## src/rtl/ahb2_arbiter.sv

```systemverilog
// AMBA2 AHB bus arbiter for NUM_MST masters: round-robin grant that is held across
// fixed-length bursts and locked sequences, with registered grant, owner and lock outputs.
module ahb2_arbiter #(
    parameter  int NUM_MST     = 4,
    parameter  int DEFAULT_MST = 0,
    localparam int MST_W       = $clog2(NUM_MST)
) (
    input  logic               hclk,
    input  logic               hreset_n,
    input  logic [NUM_MST-1:0] hbusreq_i,
    input  logic [NUM_MST-1:0] hlock_i,
    input  logic [1:0]         htrans_i,
    input  logic [2:0]         hburst_i,
    input  logic               hready_i,
    input  logic [1:0]         hresp_i,
    output logic [NUM_MST-1:0] hgrant_o,
    output logic [MST_W-1:0]   hmaster_o,
    output logic               hmastlock_o
);

    localparam int PW = MST_W + 1;

    localparam logic [1:0] TR_IDLE    = 2'b00;
    localparam logic [1:0] TR_BUSY    = 2'b01;
    localparam logic [1:0] TR_NONSEQ  = 2'b10;
    localparam logic [1:0] TR_SEQ     = 2'b11;
    localparam logic [1:0] RESP_OKAY  = 2'b00;
    localparam logic [1:0] RESP_RETRY = 2'b10;
    localparam logic [1:0] RESP_SPLIT = 2'b11;

    localparam logic [NUM_MST-1:0] GRANT_ONE = NUM_MST'(1);
    localparam logic [NUM_MST-1:0] GRANT_RST = GRANT_ONE << DEFAULT_MST;

    logic [MST_W-1:0] grant_idx;
    logic [MST_W-1:0] winner;
    logic [MST_W-1:0] rr_ptr;
    logic [PW-1:0]    pos;
    logic             found;
    logic             lock_hold;
    logic             arb_ok;
    logic [4:0]       beat_cnt;
    logic [4:0]       beat_nxt;

    // Remaining beats after the NONSEQ of a fixed-length burst; SINGLE/INCR are open-ended.
    function automatic logic [4:0] burst_beats(input logic [2:0] burst);
        case (burst)
            3'd2, 3'd3: burst_beats = 5'd3;
            3'd4, 3'd5: burst_beats = 5'd7;
            3'd6, 3'd7: burst_beats = 5'd15;
            default:    burst_beats = 5'd0;
        endcase
    endfunction

    always_comb begin
        grant_idx = '0;
        for (int k = 0; k < NUM_MST; k++) begin
            if (hgrant_o[k]) grant_idx = MST_W'(k);
        end
    end

    // Round-robin search starting just after rr_ptr and wrapping back onto rr_ptr itself.
    always_comb begin
        winner = MST_W'(DEFAULT_MST);
        found  = 1'b0;
        pos    = '0;
        for (int i = 1; i <= NUM_MST; i++) begin
            pos = {1'b0, rr_ptr} + PW'(i);
            if (pos >= PW'(NUM_MST)) pos = pos - PW'(NUM_MST);
            if (!found && hbusreq_i[pos[MST_W-1:0]]) begin
                found  = 1'b1;
                winner = pos[MST_W-1:0];
            end
        end
    end

    always_comb begin
        beat_nxt = beat_cnt;
        if (hresp_i != RESP_OKAY) begin
            beat_nxt = '0;
        end else if (hready_i) begin
            case (htrans_i)
                TR_IDLE:   beat_nxt = '0;
                TR_BUSY:   beat_nxt = beat_cnt;
                TR_NONSEQ: beat_nxt = burst_beats(hburst_i);
                TR_SEQ:    if (beat_cnt != '0) beat_nxt = beat_cnt - 5'd1;
                default:   beat_nxt = beat_cnt;
            endcase
        end
    end

    // hmastlock_o keeps the grant one transfer past hlock deassertion; RETRY/SPLIT break any hold.
    assign lock_hold = hlock_i[grant_idx] || hmastlock_o;
    assign arb_ok    = ((beat_cnt <= 5'd1) && !lock_hold)
                       || (hresp_i == RESP_RETRY) || (hresp_i == RESP_SPLIT);

    always_ff @(posedge hclk or negedge hreset_n) begin
        if (!hreset_n) begin
            hgrant_o    <= GRANT_RST;
            hmaster_o   <= MST_W'(DEFAULT_MST);
            hmastlock_o <= 1'b0;
            beat_cnt    <= '0;
            rr_ptr      <= MST_W'(DEFAULT_MST);
        end else begin
            beat_cnt <= beat_nxt;
            if (hready_i) begin
                hmaster_o   <= grant_idx;
                hmastlock_o <= hlock_i[grant_idx];
            end
            if (arb_ok) begin
                hgrant_o <= GRANT_ONE << winner;
                if (winner != grant_idx) rr_ptr <= winner;
            end
        end
    end

endmodule

```

## config.mk

```make
export PLATFORM = ihp-sg13g2
export DESIGN_NAME = ahb2_arbiter
export DESIGN_NICKNAME = d
export VERILOG_FILES = /design/src/rtl/ahb2_arbiter.sv
export SDC_FILE = /design/constraint.sdc
export NUM_CORES = 1
export LEC_CHECK = 0
export ABC_AREA = 1
export BUFFER_PORTS_ARGS = -buffer_cell sg13g2_buf_2
export CAP_MARGIN = 20
export CELL_PAD_IN_SITES_DETAIL_PLACEMENT = 0
export CELL_PAD_IN_SITES_GLOBAL_PLACEMENT = 1
export CORE_UTILIZATION = 30
export DETAILED_ROUTE_END_ITERATION = 7
export GPL_TIMING_DRIVEN = 1
export HOLD_SLACK_MARGIN = 0.02
export PLACE_DENSITY = 0.63
export SYNTH_ARGS = -nofsm -noshare
export SYNTH_HDL_FRONTEND = slang
export SYNTH_SLANG_ARGS = --single-unit
```

## constraint.sdc

```tcl
create_clock -name hclk -period 1.6 [get_ports hclk]
set_clock_uncertainty 0.2 [all_clocks]
set_input_delay 0.08 -clock hclk [delete_from_list [all_inputs] [get_ports hclk]]
set_output_delay 0.08 -clock hclk [all_outputs]
set_load 0.01 [all_outputs]
```

==> impl_results.md, run 1 <==
- Status: finished, final reports clean
- Max-fanout violation count: 0
- CP max FO: 7
- Reg2Reg Capture Point: hgrant_o[2]$_DFFE_PN0P_
- Comb power frac: 49.1%
- Yosys cell types: 20
- Final net count: 209
- Max incr delay on CP: 0.24 ns
- Initial DRT Pass Iterations: 4
- Clock power frac: roughly 8.4%
- P_sw: 605 µW
- Worst path cell trace: buf_2 -> xor2_1 -> nand2_2 -> nand2_1 -> nand2_1 -> nand2_1 -> nand2_1 -> nand2_1 -> inv_1 -> nor2_1 -> nand2_1 -> o21ai_1
- Slew @ Worst Pin: 0.237 ns
- Minimum clock period: 1.45 ns
- CP arrival: 1.30 ns
- Max Freq: 691 MHz
- Count of final setup violators: 0
- Final hold violation count: 0
- Syn_area_per_cell: 12.4 µm²
- CTS Root Buffer Type: buf_4
- Die height: 114 µm
- Worst hold slack: 0.0820 ns
- Tap cells: 0
- Gate Count Post-Synth: 150
- RSZ-0062 raised after global routing: no
- Largest net degree at the start of global routing: 9
- Clk buf depth: 2
- Post-synthesis register bit count: 14
- Routed wire length per instance: 18.0 µm
- Synth warn: 1
- Yosys top cell by area: dfrbpq_1
- Post-DP HPWL: 2890 µm
- Place WS: 0.0965 ns
- Critical path's slowest cell: dfrbpq_2
- I/O pins: 25
- WS Path Type: reg -> reg
- Worst Setup Start Kind: flip-flop
- Routed Wire Length: 3400 µm
- Period utilisation layout: 90.5%
- Reg2Reg Depth: 12
- Top_reg_cell synth: dfrbpq_1
- Core Rows: 20
- Vias in the first global route: about 1,000
- R2r setup slk: 0.15 ns
- Gp weighted congestion: 0.504
- Vias: 981
- ANT cells: 0
- Initial antenna violation count: 0
- Max-cap check violation count: 0
- Synth-to-Final Area Change: 21.5%
- Setup TNS: 0 ns
- First DRT Iteration DRCs: 33
- First-pass GRT wire length: 5640 µm
- Worst slew margin: a little over 90%
- Seq/Total Area, Yosys: between 30 and 40%
- Tot Pwr: 1.64 mW
- Count of final max-slew check failures: 0
- Setup slack after layout: 0.152 ns
- Gr ovfl total: 0
- Syn Nets: 168
- Final Non-Filler Cells: 189
- Filler cell count: 411
- Die width: 114 µm
- WP buf/inv: 2
- Pwr dens: between 700 and 800 nW/µm²
- DR vias/cell: 5.19
- Top delay family on crit path: simple AND/OR/NAND/NOR gates
- Commonest cells post-synth: nand2_1, inv_1, dfrbpq_1, o21ai_1, nor2_1
- Post-Place Cells: about 180
- TritonCTS buffer count: 3
- Clock sinks: 14
- WHS Endpoint: beat_cnt[4]$_DFFE_PN0P_
- Switch share: 36.8%
- Share of cells above drive strength 1: 24.3%
- Pint: 1.04 mW
- Peak supply drop: 3610 µV
- Cell mode on critical path: nand2_1
- Worst skew pair latency: 0.17 ns
- Initial Util: between 30% and 40%
- Cell with the most instances after synthesis: nand2_1
- Share of the synthesized area in the top cell type: 36.8%
- Antenna Nets Post-Route: 0
- Sequential share of power: 42.5%
- WHS Path Cells: 6
- Worst hold path type: in -> reg
- FF-to-FF Start: rr_ptr[0]$_DFFE_PN0P_
- CORE AREA: just under 6000 µm²
- H-tree depth: 1
- Clock transition at path regs: 0.05 ns
- Die ar.: 12,900 µm²
- Tot GR Track Use: 3.81%
- CP endpoint kind: flip-flop
- Hold Startpoint: hresp_i[0]
- DRC: 0
- Leak pwr: around 230 nW
- Synth top area cells: dfrbpq_1, nand2_1, inv_1
- I/O Buffers: 23
- Mapped Area: 1860 µm²
- CTS tree: done
- Crit path required time: 1.45 ns
-- cell type report --
cell class	count	area, µm²	area share, %
flip-flops and latches	14	688	30.4
repair buffers	38	401	17.7
inverters	26	145	6.42
clock buffers	3	43.5	1.92
multi-input cells	108	985	43.5
-- timing repair --
item                                    CTS  global route
hold buffers                              9             0
endpoints found under the setup margin    0             7
setup buffers                             0             0
gates resized for setup                   0             2
hold endpoints to repair                 15             0
-- routing by layer --
metal   vias to the layer above  GRT usage, %  wire length [µm]
Metal4                        0             0                14
Metal5                        -             0                 0
Metal2                      414          10.1              2060
Metal3                        8          5.71              1320
Metal1                      559             -                 -
-- power groups by stage --
stage / clock network, mW / logic [mW] / registers (mW)
after CTS: 0.147 / 0.806 / 0.697
final: 0.138 / 0.807 / 0.697
after floorplan: 0 / 0.601 / 0.699
after global placement: 0 / 0.755 / 0.701
after detailed placement: 0 / 0.771 / 0.704
after global routing: 0.159 / 0.919 / 0.710
-- tightest hold or removal path: cells and delay by family --
kind | cells | cell delay (ns)
buffers and inverters | 2 | 0.11
AO/OA/AOI/OAI | 1 | 0.04
AND/OR/NAND/NOR | 3 | 0.19
-- logic make-up (layout without fill, tap and decap cells) --
| kind of cell | Yosys count | after routing | share of synthesized area [%] |
|---|---|---|---|
| xor gates and xnor gates | 5 | 5 | 3.90 |
| and+or+nand+nor | 77 | 77 | 34.5 |
| AOI/OAI and AO/OA | 24 | 24 | 12.2 |
| DFF | 14 | 14 | 36.8 |
| buffers and inverters | 28 | 67 | 10.6 |
| muxes | 2 | 2 | 1.95 |
-- how the worst max path moves through the flow --
stage,start,end,depth (start not counted)
floorplan,rr_ptr[0]$_DFFE_PN0P_,rr_ptr[1]$_DFFE_PN0P_,13
global placement,rr_ptr[0]$_DFFE_PN0P_,rr_ptr[1]$_DFFE_PN0P_,14
detailed placement,rr_ptr[0]$_DFFE_PN0P_,rr_ptr[0]$_DFFE_PN0P_,14
CTS,rr_ptr[0]$_DFFE_PN0P_,rr_ptr[0]$_DFFE_PN0P_,14
global route,rr_ptr[0]$_DFFE_PN0P_,rr_ptr[0]$_DFFE_PN0P_,15
finish,rr_ptr[0]$_DFFE_PN0P_,hgrant_o[2]$_DFFE_PN0P_,12
-- per-stage QoR --
step,instance area (µm²),util (%)
CTS,2250,38.1
global route,2260,38.3
finish,2260,38.3
detailed placement,2060,34.9
global placement,2060,34.9
floorplan,1860,-
-- flip-flops by register name, summed over array words and instances, names as in the netlist --
register	count
beat_cnt	5
hgrant_o	4
hmaster_o	2
rr_ptr	2
hmastlock_o	1
-- layout by cell type, fill, tap and decap left out, types with 3 or more instances in the layout --
cell / netlist / final
buf_2: 0 / 24
inv_1: 24 / 24
a22oi_1: 3 / 3
xnor2_1: 4 / 4
o21ai_1: 14 / 14
dlygate4sd3_1: 0 / 9
nor2_2: 5 / 5
nand3_1: 7 / 7
nand2_2: 10 / 10
buf_1: 1 / 5
dfrbpq_1: 14 / 13
nor2_1: 12 / 12
nand2_1: 36 / 36
a21oi_1: 6 / 6
buf_4: 0 / 3
(Power assumes the default switching activity.)
==> run 2: changes to the inputs <==
--- a/config.mk
+++ b/config.mk
@@ -10,11 +10,13 @@
 export CAP_MARGIN = 20
 export CELL_PAD_IN_SITES_DETAIL_PLACEMENT = 0
 export CELL_PAD_IN_SITES_GLOBAL_PLACEMENT = 1
+export CORE_MARGIN = 18
 export CORE_UTILIZATION = 30
 export DETAILED_ROUTE_END_ITERATION = 7
 export GPL_TIMING_DRIVEN = 1
 export HOLD_SLACK_MARGIN = 0.02
 export PLACE_DENSITY = 0.63
+export SETUP_SLACK_MARGIN = 0.3
 export SYNTH_ARGS = -nofsm -noshare
 export SYNTH_HDL_FRONTEND = slang
 export SYNTH_SLANG_ARGS = --single-unit
==> run 2 against run 1 <==
Wire length up 7.8%. Global-route usage up 0.13 points. Core utilization up 1.8 points. Sequential share of layout area down 1.4 points. Critical path type unchanged.
==> impl_results.md, run 2 (synthesized netlist as in run 1, its figures left out) <==
- Status: finished, final reports clean (unchanged)
- I/O Buffers: 23 (unchanged)
- Tap cells: 0 (unchanged)
- Sequential share of power: 39.2% (was 42.5%)
- P_sw: 664 µW (was 605 µW)
- Max FFs per register: 5 (unchanged)
- Comb power frac: 52.3% (was 49.1%)
- Worst hold path type: in -> reg (unchanged)
- ANT cells: 0 (unchanged)
- Worst skew pair latency: 0.18 ns (was 0.17 ns)
- Leak pwr: 232 nW (was 235 nW)
- Pwr dens: 760 nW/µm² (was 726 nW/µm²)
- Period utilisation layout: 89.4% (was 90.5%)
- Worst slew margin: 91.6% (was 90.5%)
- Worst Setup Start Kind: flip-flop (unchanged)
- Vias: 1,026 (was 981)
- WS Path Type: reg -> reg (unchanged)
- Post-route cell area: 2370 µm² (was 2260 µm²)
- CP endpoint kind: flip-flop (unchanged)
- Largest regs: beat_cnt x5, hgrant_o x4 (unchanged)
- Die width: 115 µm (was 114 µm)
- CTS Root Buffer Type: buf_4 (unchanged)
- Minimum clock period: 1.43 ns (was 1.45 ns)
- Largest register by flop count: beat_cnt (unchanged)
- Die height: 115 µm (was 114 µm)
- Count of final setup violators: 0 (unchanged)
- Gp weighted congestion: 0.500 (was 0.504)
- Core Rows: 20 (unchanged)
- Vias in the first global route: 1,044 (was 1,049)
- Synth-to-Final Area Change: 27.3% (was 21.5%)
- TritonCTS buffer count: 3 (unchanged)
- DRC: 0 (unchanged)
- R2r setup slk: 0.17 ns (was 0.15 ns)
- Count of final max-slew check failures: 0 (unchanged)
- Max Freq: 699 MHz (was 691 MHz)
- Final hold violation count: 0 (unchanged)
- Initial antenna violation count: 0 (unchanged)
- I/O pins: 25 (unchanged)
- First DRT Iteration DRCs: 51 (was 33)
- H-tree depth: 1 (unchanged)
- Crit path required time: 1.46 ns (was 1.45 ns)
- Largest net degree at the start of global routing: 9 (unchanged)
- Antenna Nets Post-Route: 0 (unchanged)
- Clk buf depth: 2 (unchanged)
- Clock power frac: 8.5% (was 8.4%)
- Placed inst area: 2080 µm² (was 2060 µm²)
- Setup TNS: 0 ns (unchanged)
- CP max FO: 5 (was 7)
- Peak supply drop: 5620 µV (was 3610 µV)
- First-pass GRT wire length: 5850 µm (was 5640 µm)
- RSZ-0062 raised after global routing: yes (was no)
- Final net count: 212 (was 209)
- Initial DRT Pass Iterations: 4 (unchanged)
- Clock transition at path regs: 0.05 ns (about the same)
- Switch share: 36.9% (was 36.8%)
- Routed wire length per instance: 19.0 µm (was 18.0 µm)
- Filler cell count: 400 (was 411)
- Core Util, Final: 40.1% (was 38.3%)
- Clock sinks: 14 (unchanged)
- Die ar.: 13,200 µm² (was 12,900 µm²)
- Max-fanout violation count: 0 (unchanged)
- CORE AREA: 5910 µm² (unchanged)
- Area occupied by multi-input gates: 1030 µm² (was 985 µm²)
- Commonest non-fill, non-tap cell in the layout: nand2_1 (unchanged)
- DR vias/cell: 5.32 (was 5.19)
- Most frequent cells in the layout: nand2_1, buf_2, inv_1, nand2_2, o21ai_1 (was nand2_1, inv_1, buf_2, o21ai_1, dfrbpq_1)
- Tot GR Track Use: 3.94% (was 3.81%)
- FF+latch area: 688 µm² (unchanged)
- Routed Wire Length: 3660 µm (was 3400 µm)
- CTS tree: done (unchanged)
- Slew @ Worst Pin: 0.211 ns (was 0.237 ns)
- Post-DP HPWL: 2880 µm (was 2890 µm)
- CP arrival: 1.29 ns (was 1.30 ns)
- Pint: 1.14 mW (was 1.04 mW)
- Initial Util: 31.5% (unchanged)
- Gr ovfl total: 0 (unchanged)
- Max-cap check violation count: 0 (unchanged)
- Tot Pwr: 1.80 mW (was 1.64 mW)
- Share of cells above drive strength 1: 32.1% (was 24.3%)
## run 2: cell count changes in the layout (fill, tap and decap cells not counted), sizes merged
cell,change
dlygate4sd3,-2
buf,+6
## run 2: area by class of cell
cell class,count,area share (%)
clock buffers,4,2.14
inverters,26,6.36
multi-input cells,108,43.3
flip-flops and latches,14,29.0
repair buffers,41,19.2
## run 2: per-stage QoR
| stage | hold slack (ns) | setup slack [ns] | cells |
|---|---|---|---|
| 2_1_floorplan | -0.0438 | 0.297 | 150 |
| 3_3_place_gp | 0.0694 | 0.163 | 178 |
| 3_5_place_dp | 0.0725 | 0.139 | 178 |
| 4_1_cts | 0.0237 | 0.196 | 192 |
| 5_1_grt | 0.0406 | 0.0600 | 193 |
| 6_report | 0.0259 | 0.169 | 193 |
## run 2: path summary, 6_finish.rpt
path | startpoint | to | cells past startpoint
max in group asynchronous | hreset_n | hgrant_o[2]$_DFFE_PN0P_ | 3
setup reg to reg | rr_ptr[0]$_DFFE_PN0P_ | rr_ptr[1]$_DFFE_PN0P_ | 13
hold reg to reg | hmaster_o[0]$_DFFE_PN0P_ | hmaster_o[0]$_DFFE_PN0P_ | 2
setup / recovery | rr_ptr[0]$_DFFE_PN0P_ | rr_ptr[1]$_DFFE_PN0P_ | 13
min in group asynchronous | hreset_n | hmaster_o[0]$_DFFE_PN0P_ | 2
hold / removal | hlock_i[0] | hmastlock_o$_DFFE_PN0P_ | 5
## run 2: timing repair
| action | in CTS | in global routing |
|---|---|---|
| endpoints found under the hold margin | 13 | 0 |
| pin swaps | 0 | 4 |
| setup buffers | 3 | 1 |
| resized for setup | 8 | 12 |
| setup endpoints to repair | 10 | 10 |
| hold buffers | 7 | 0 |
| cloned | 0 | 0 |
## run 2: power groups by stage
stage | Sequential (mW) | Clock, mW | Combinational [mW]
global placement | 0.708 | 0 | 0.766
finish | 0.705 | 0.154 | 0.941
floorplan | 0.701 | 0 | 0.607
CTS | 0.697 | 0.160 | 0.838
detailed placement | 0.708 | 0 | 0.778
global route | 0.721 | 0.176 | 1.05
## run 2: per-layer routing
| layer | GRT usage (%) | wire (µm) | share of wire [%] | up-vias |
|---|---|---|---|---|
| Metal1 | - | - | - | 569 |
| Metal2 | 9.17 | 1880 | 51 | 445 |
| Metal3 | 6.86 | 1750 | 48 | 12 |
| Metal4 | 0 | 35 | 0.96 | 0 |
| Metal5 | 0 | 0 | 0 | - |
## run 2: worst max-delay path: stages (launching register included)
cell      delay [ns]
dfrbpq_2        0.25
buf_8           0.10
nor2_2          0.07
nor2_2          0.06
nand2_2         0.04
nand2_2         0.07
nor2_2          0.09
nand2b_2        0.11
nand3_1         0.08
nand2_1         0.06
nand2_2         0.07
nand2_2         0.04
nand2_1         0.05
nand2_1         0.04
==> run 3: changes to the inputs <==
--- a/config.mk
+++ b/config.mk
@@ -5,7 +5,6 @@
 export SDC_FILE = /design/constraint.sdc
 export NUM_CORES = 1
 export LEC_CHECK = 0
-export ABC_AREA = 1
 export BUFFER_PORTS_ARGS = -buffer_cell sg13g2_buf_2
 export CAP_MARGIN = 20
 export CELL_PAD_IN_SITES_DETAIL_PLACEMENT = 0
@@ -15,7 +14,7 @@
 export DETAILED_ROUTE_END_ITERATION = 7
 export GPL_TIMING_DRIVEN = 1
 export HOLD_SLACK_MARGIN = 0.02
-export PLACE_DENSITY = 0.63
+export PLACE_DENSITY = 0.62
 export SETUP_SLACK_MARGIN = 0.3
 export SYNTH_ARGS = -nofsm -noshare
 export SYNTH_HDL_FRONTEND = slang
==> constraint.sdc (replaced) <==
create_clock -name hclk -period 1.6 [get_ports hclk]
set_clock_uncertainty 0.2 [all_clocks]
set_input_delay 0.32 -clock hclk [delete_from_list [all_inputs] [get_ports hclk]]
set_output_delay 0.32 -clock hclk [all_outputs]
set_load 0.1 [all_outputs]
==> run 3 against run 2 <==
Setup slack improved by 0.12 ns. Cell count fell by 12%. Register-to-register slack improved by 0.12 ns. Via count fell by 7.9%. Clock-buffer cell count did not move. Die area fell by 7.9%. Combinational power fell by 4.8%. Wire length barely moved. Sequential cell count did not move. Fmax rose by 8.8%. Hold slack improved by 0.076 ns. Power fell by 2.6%.
==> impl_results.md, run 3 <==
- DR vias/cell: 5.56 (was 5.32)
- Worst slew margin: 91.1% (was 91.6%)
- Most frequent cells in the layout: buf_1, buf_2, o21ai_1, a21oi_1, nor2_1 (was nand2_1, buf_2, inv_1, nand2_2, o21ai_1)
- Yosys top cell by area: dfrbpq_1 (unchanged)
- Max Freq: 760 MHz (was 699 MHz)
- Post-synthesis xor/xnor area fraction: 0.880% (was 3.90%)
- Antenna Nets Post-Route: 0 (unchanged)
- Setup TNS: 0 ns (unchanged)
- Pwr dens: 798 nW/µm² (was 760 nW/µm²)
- Die height: 110 µm (was 115 µm)
- Crit path required time: 1.44 ns (was 1.46 ns)
- Core Util, Final: 41.7% (was 40.1%)
- Commonest non-fill, non-tap cell in the layout: buf_1 (was nand2_1)
- Worst Setup Start Kind: primary input (was flip-flop)
- DR WL Metal4: 36 µm (was 35 µm)
- Max-fanout violation count: 0 (unchanged)
- Synth top area cells: dfrbpq_1, o21ai_1, a21oi_1 (was dfrbpq_1, nand2_1, inv_1)
- Post-synthesis register bit count: 14 (unchanged)
- I/O pins: 25 (unchanged)
- Simple-Gate Fraction of Synth Area: 27.0% (was 34.5%)
- Top_reg_cell synth: dfrbpq_1 (unchanged)
- Largest register by flop count: beat_cnt (unchanged)
- H-tree depth: 1 (unchanged)
- Gp weighted congestion: 0.470 (was 0.500)
- TritonCTS buffer count: 3 (unchanged)
- Sequential share of power: 40.3% (was 39.2%)
- Routed wl Metal3: 1610 µm (was 1750 µm)
- Final net count: 189 (was 212)
- CTS Root Buffer Type: buf_4 (unchanged)
- Die width: 110 µm (was 115 µm)
- RSZ-0062 raised after global routing: yes (unchanged)
- Core Rows: 19 (was 20)
- Synth warn: 1 (unchanged)
- Max FFs per register: 5 (unchanged)
- Clk buf depth: 2 (unchanged)
- Main combinational cell family by area after synthesis: simple AND/OR/NAND/NOR gates (unchanged)
- Leak pwr: 200 nW (was 232 nW)
- Tot GR Track Use: 4.07% (was 3.94%)
- First-pass GRT wire length: 5610 µm (was 5850 µm)
- Slew @ Worst Pin: 0.223 ns (was 0.211 ns)
- I/O Buffers: 23 (unchanged)
- Max-cap check violation count: 0 (unchanged)
- Gr ovfl total: 0 (unchanged)
- Count of final setup violators: 0 (unchanged)
- Post-DP HPWL: 2710 µm (was 2880 µm)
- Filler cell count: 358 (was 400)
- Period utilisation layout: 82.2% (was 89.4%)
- Vias in the first global route: 939 (was 1,044)
- Worst skew pair latency: 0.18 ns (about the same)
- Commonest cells post-synth: dfrbpq_1, o21ai_1, a21oi_1, nor2_1, inv_1 (was nand2_1, inv_1, dfrbpq_1, o21ai_1, nor2_1)
- Share of the synthesized area in the top cell type: 41.6% (was 36.8%)
- Area occupied by multi-input gates: 914 µm² (was 1030 µm²)
- DRC: 0 (unchanged)
- Minimum clock period: 1.32 ns (was 1.43 ns)
- Worst hold path type: reg -> reg (was in -> reg)
- Count of final max-slew check failures: 0 (unchanged)
- Syn Nets: 132 (was 168)
- WS Path Type: in -> reg (was reg -> reg)
- Status: finished, final reports clean (unchanged)
- Tap cells: 0 (unchanged)
- Die ar.: 12,100 µm² (was 13,200 µm²)
- Clock power frac: 8.6% (was 8.5%)
- Complex-gate fraction of the synthesized area: 22.9% (was 12.2%)
- CP arrival: 1.16 ns (was 1.29 ns)
- Vias: 945 (was 1,026)
- ANT cells: 0 (unchanged)
- CP endpoint kind: flip-flop (unchanged)
- Yosys cell types: 27 (was 20)
- Pint: 1.04 mW (was 1.14 mW)
- CTS tree: done (unchanged)
- Comb power frac: 51.1% (was 52.3%)
- Initial antenna violation count: 0 (unchanged)
- CP max FO: 4 (was 5)
- Switch share: 40.9% (was 36.9%)
- Initial DRT Pass Iterations: 4 (unchanged)
- Largest net degree at the start of global routing: 9 (unchanged)
- Seq/Total Area, Yosys: 41.6% (was 36.8%)
- Routed wire length per instance: 21.5 µm (was 19.0 µm)
- Clock transition at path regs: 0.05 ns (about the same)
- Largest regs: beat_cnt x5, hgrant_o x4 (unchanged)
- First DRT Iteration DRCs: 30 (was 51)
- Synth-to-Final Area Change: 33.2% (was 27.3%)
- Final hold violation count: 0 (unchanged)
- Peak supply drop: 6490 µV (was 5620 µV)
- FF+latch area: 699 µm² (was 688 µm²)
- Hold buffer count at cts: 0 (was 7)
- Routed Wire Length: 3660 µm (about the same)
- P_sw: 718 µW (was 664 µW)
- Mapped Area: 1650 µm² (was 1860 µm²)
- Gate Count Post-Synth: 114 (was 150)
- Metal2 wire length: 2010 µm (was 1880 µm)
- Mux cell area share after synthesis: 3.30% (was 1.95%)
- Clock sinks: 14 (unchanged)
- CORE AREA: 5270 µm² (was 5910 µm²)
- Share of cells above drive strength 1: 30.0% (was 32.1%)
- Initial Util: 31.3% (was 31.5%)
- Syn_area_per_cell: 14.5 µm² (was 12.4 µm²)
## run 3: changes by cell type in the layout (fill, tap and decap cells not counted), sizes merged, moves of 7 or more
cell         change
dlygate4sd3      -7
a21oi            +9
nand2           -39
buf             +20
inv             -17
## run 3: area by class of cell
| cell class | count | share of cell area, % |
|---|---|---|
| flip-flops and latches | 14 | 31.8 |
| repair buffers | 54 | 22.0 |
| clock buffers | 4 | 2.31 |
| multi-input cells | 89 | 41.6 |
| inverters | 9 | 2.23 |
## run 3: timing repair
| item | 4_1_cts | 5_1_grt |
|---|---|---|
| resized for setup | 7 | 8 |
| pin swaps | 5 | 11 |
| endpoints found under the setup margin | 9 | 10 |
| setup buffers | 10 | 14 |
## run 3: path summary, 6_finish.rpt
kind                                               start                  endpoint  slack [ns]  cells past startpoint
worst min register to register  hmaster_o[1]$_DFFE_PN0P_  hmaster_o[1]$_DFFE_PN0P_        0.10                      2
worst max register to register     rr_ptr[1]$_DFFE_PN0P_     rr_ptr[0]$_DFFE_PN0P_        0.29                      7
worst min-delay path            hmaster_o[1]$_DFFE_PN0P_  hmaster_o[1]$_DFFE_PN0P_        0.10                      2
max in group asynchronous                       hreset_n   beat_cnt[4]$_DFFE_PN0P_        0.73                      2
worst max-delay path                        hbusreq_i[1]     rr_ptr[0]$_DFFE_PN0P_        0.28                      8
min in group asynchronous                       hreset_n   hgrant_o[1]$_DFFE_PN0P_        0.19                      1
## run 3: stage by stage
stage | power, mW | hold slack, ns | area, µm² | setup WS [ns] | std cells
finish | 1.75 | 0.102 | 2200 | 0.284 | 170
global route | 1.86 | 0.119 | 2200 | 0.232 | 170
CTS | 1.69 | 0.101 | 2060 | 0.294 | 156
detailed placement | 1.48 | 0.0818 | 1890 | 0.0300 | 142
global placement | 1.47 | 0.0860 | 1890 | 0.0345 | 142
floorplan | 1.31 | 0.0590 | 1650 | 0.237 | 114
## run 3: cell families (layout without fill, tap and decap cells)
kind of cell | count (synthesis) | after routing
xor+xnor | 1 | 1
compound gates | 37 | 37
simple gates | 48 | 48
buf+inv | 11 | 67
mux | 3 | 3
flops | 14 | 14
## run 3: metal layers
| layer | global-route usage (%) | vias up | part of all wire (%) |
|---|---|---|---|
| Metal1 | - | 525 | - |
| Metal5 | 0 | - | 0 |
| Metal2 | 9.50 | 414 | 55 |
| Metal4 | 0 | 0 | 0.98 |
| Metal3 | 7.07 | 6 | 44 |
## run 3: power groups by stage
stage,clock (mW),combinational (mW),sequential [mW]
global route,0.168,0.969,0.720
finish,0.150,0.896,0.707
floorplan,0,0.348,0.958
global placement,0,0.754,0.720
detailed placement,0,0.757,0.723
CTS,0.155,0.824,0.711
## run 3: worst max-delay path: stages
cell and delay, ns:
buf_8 0.06, buf_8 0.07, o21ai_1 0.11, a21oi_2 0.09, or3_2 0.19, and2_1 0.10
a21o_1 0.12, a221oi_1 0.11
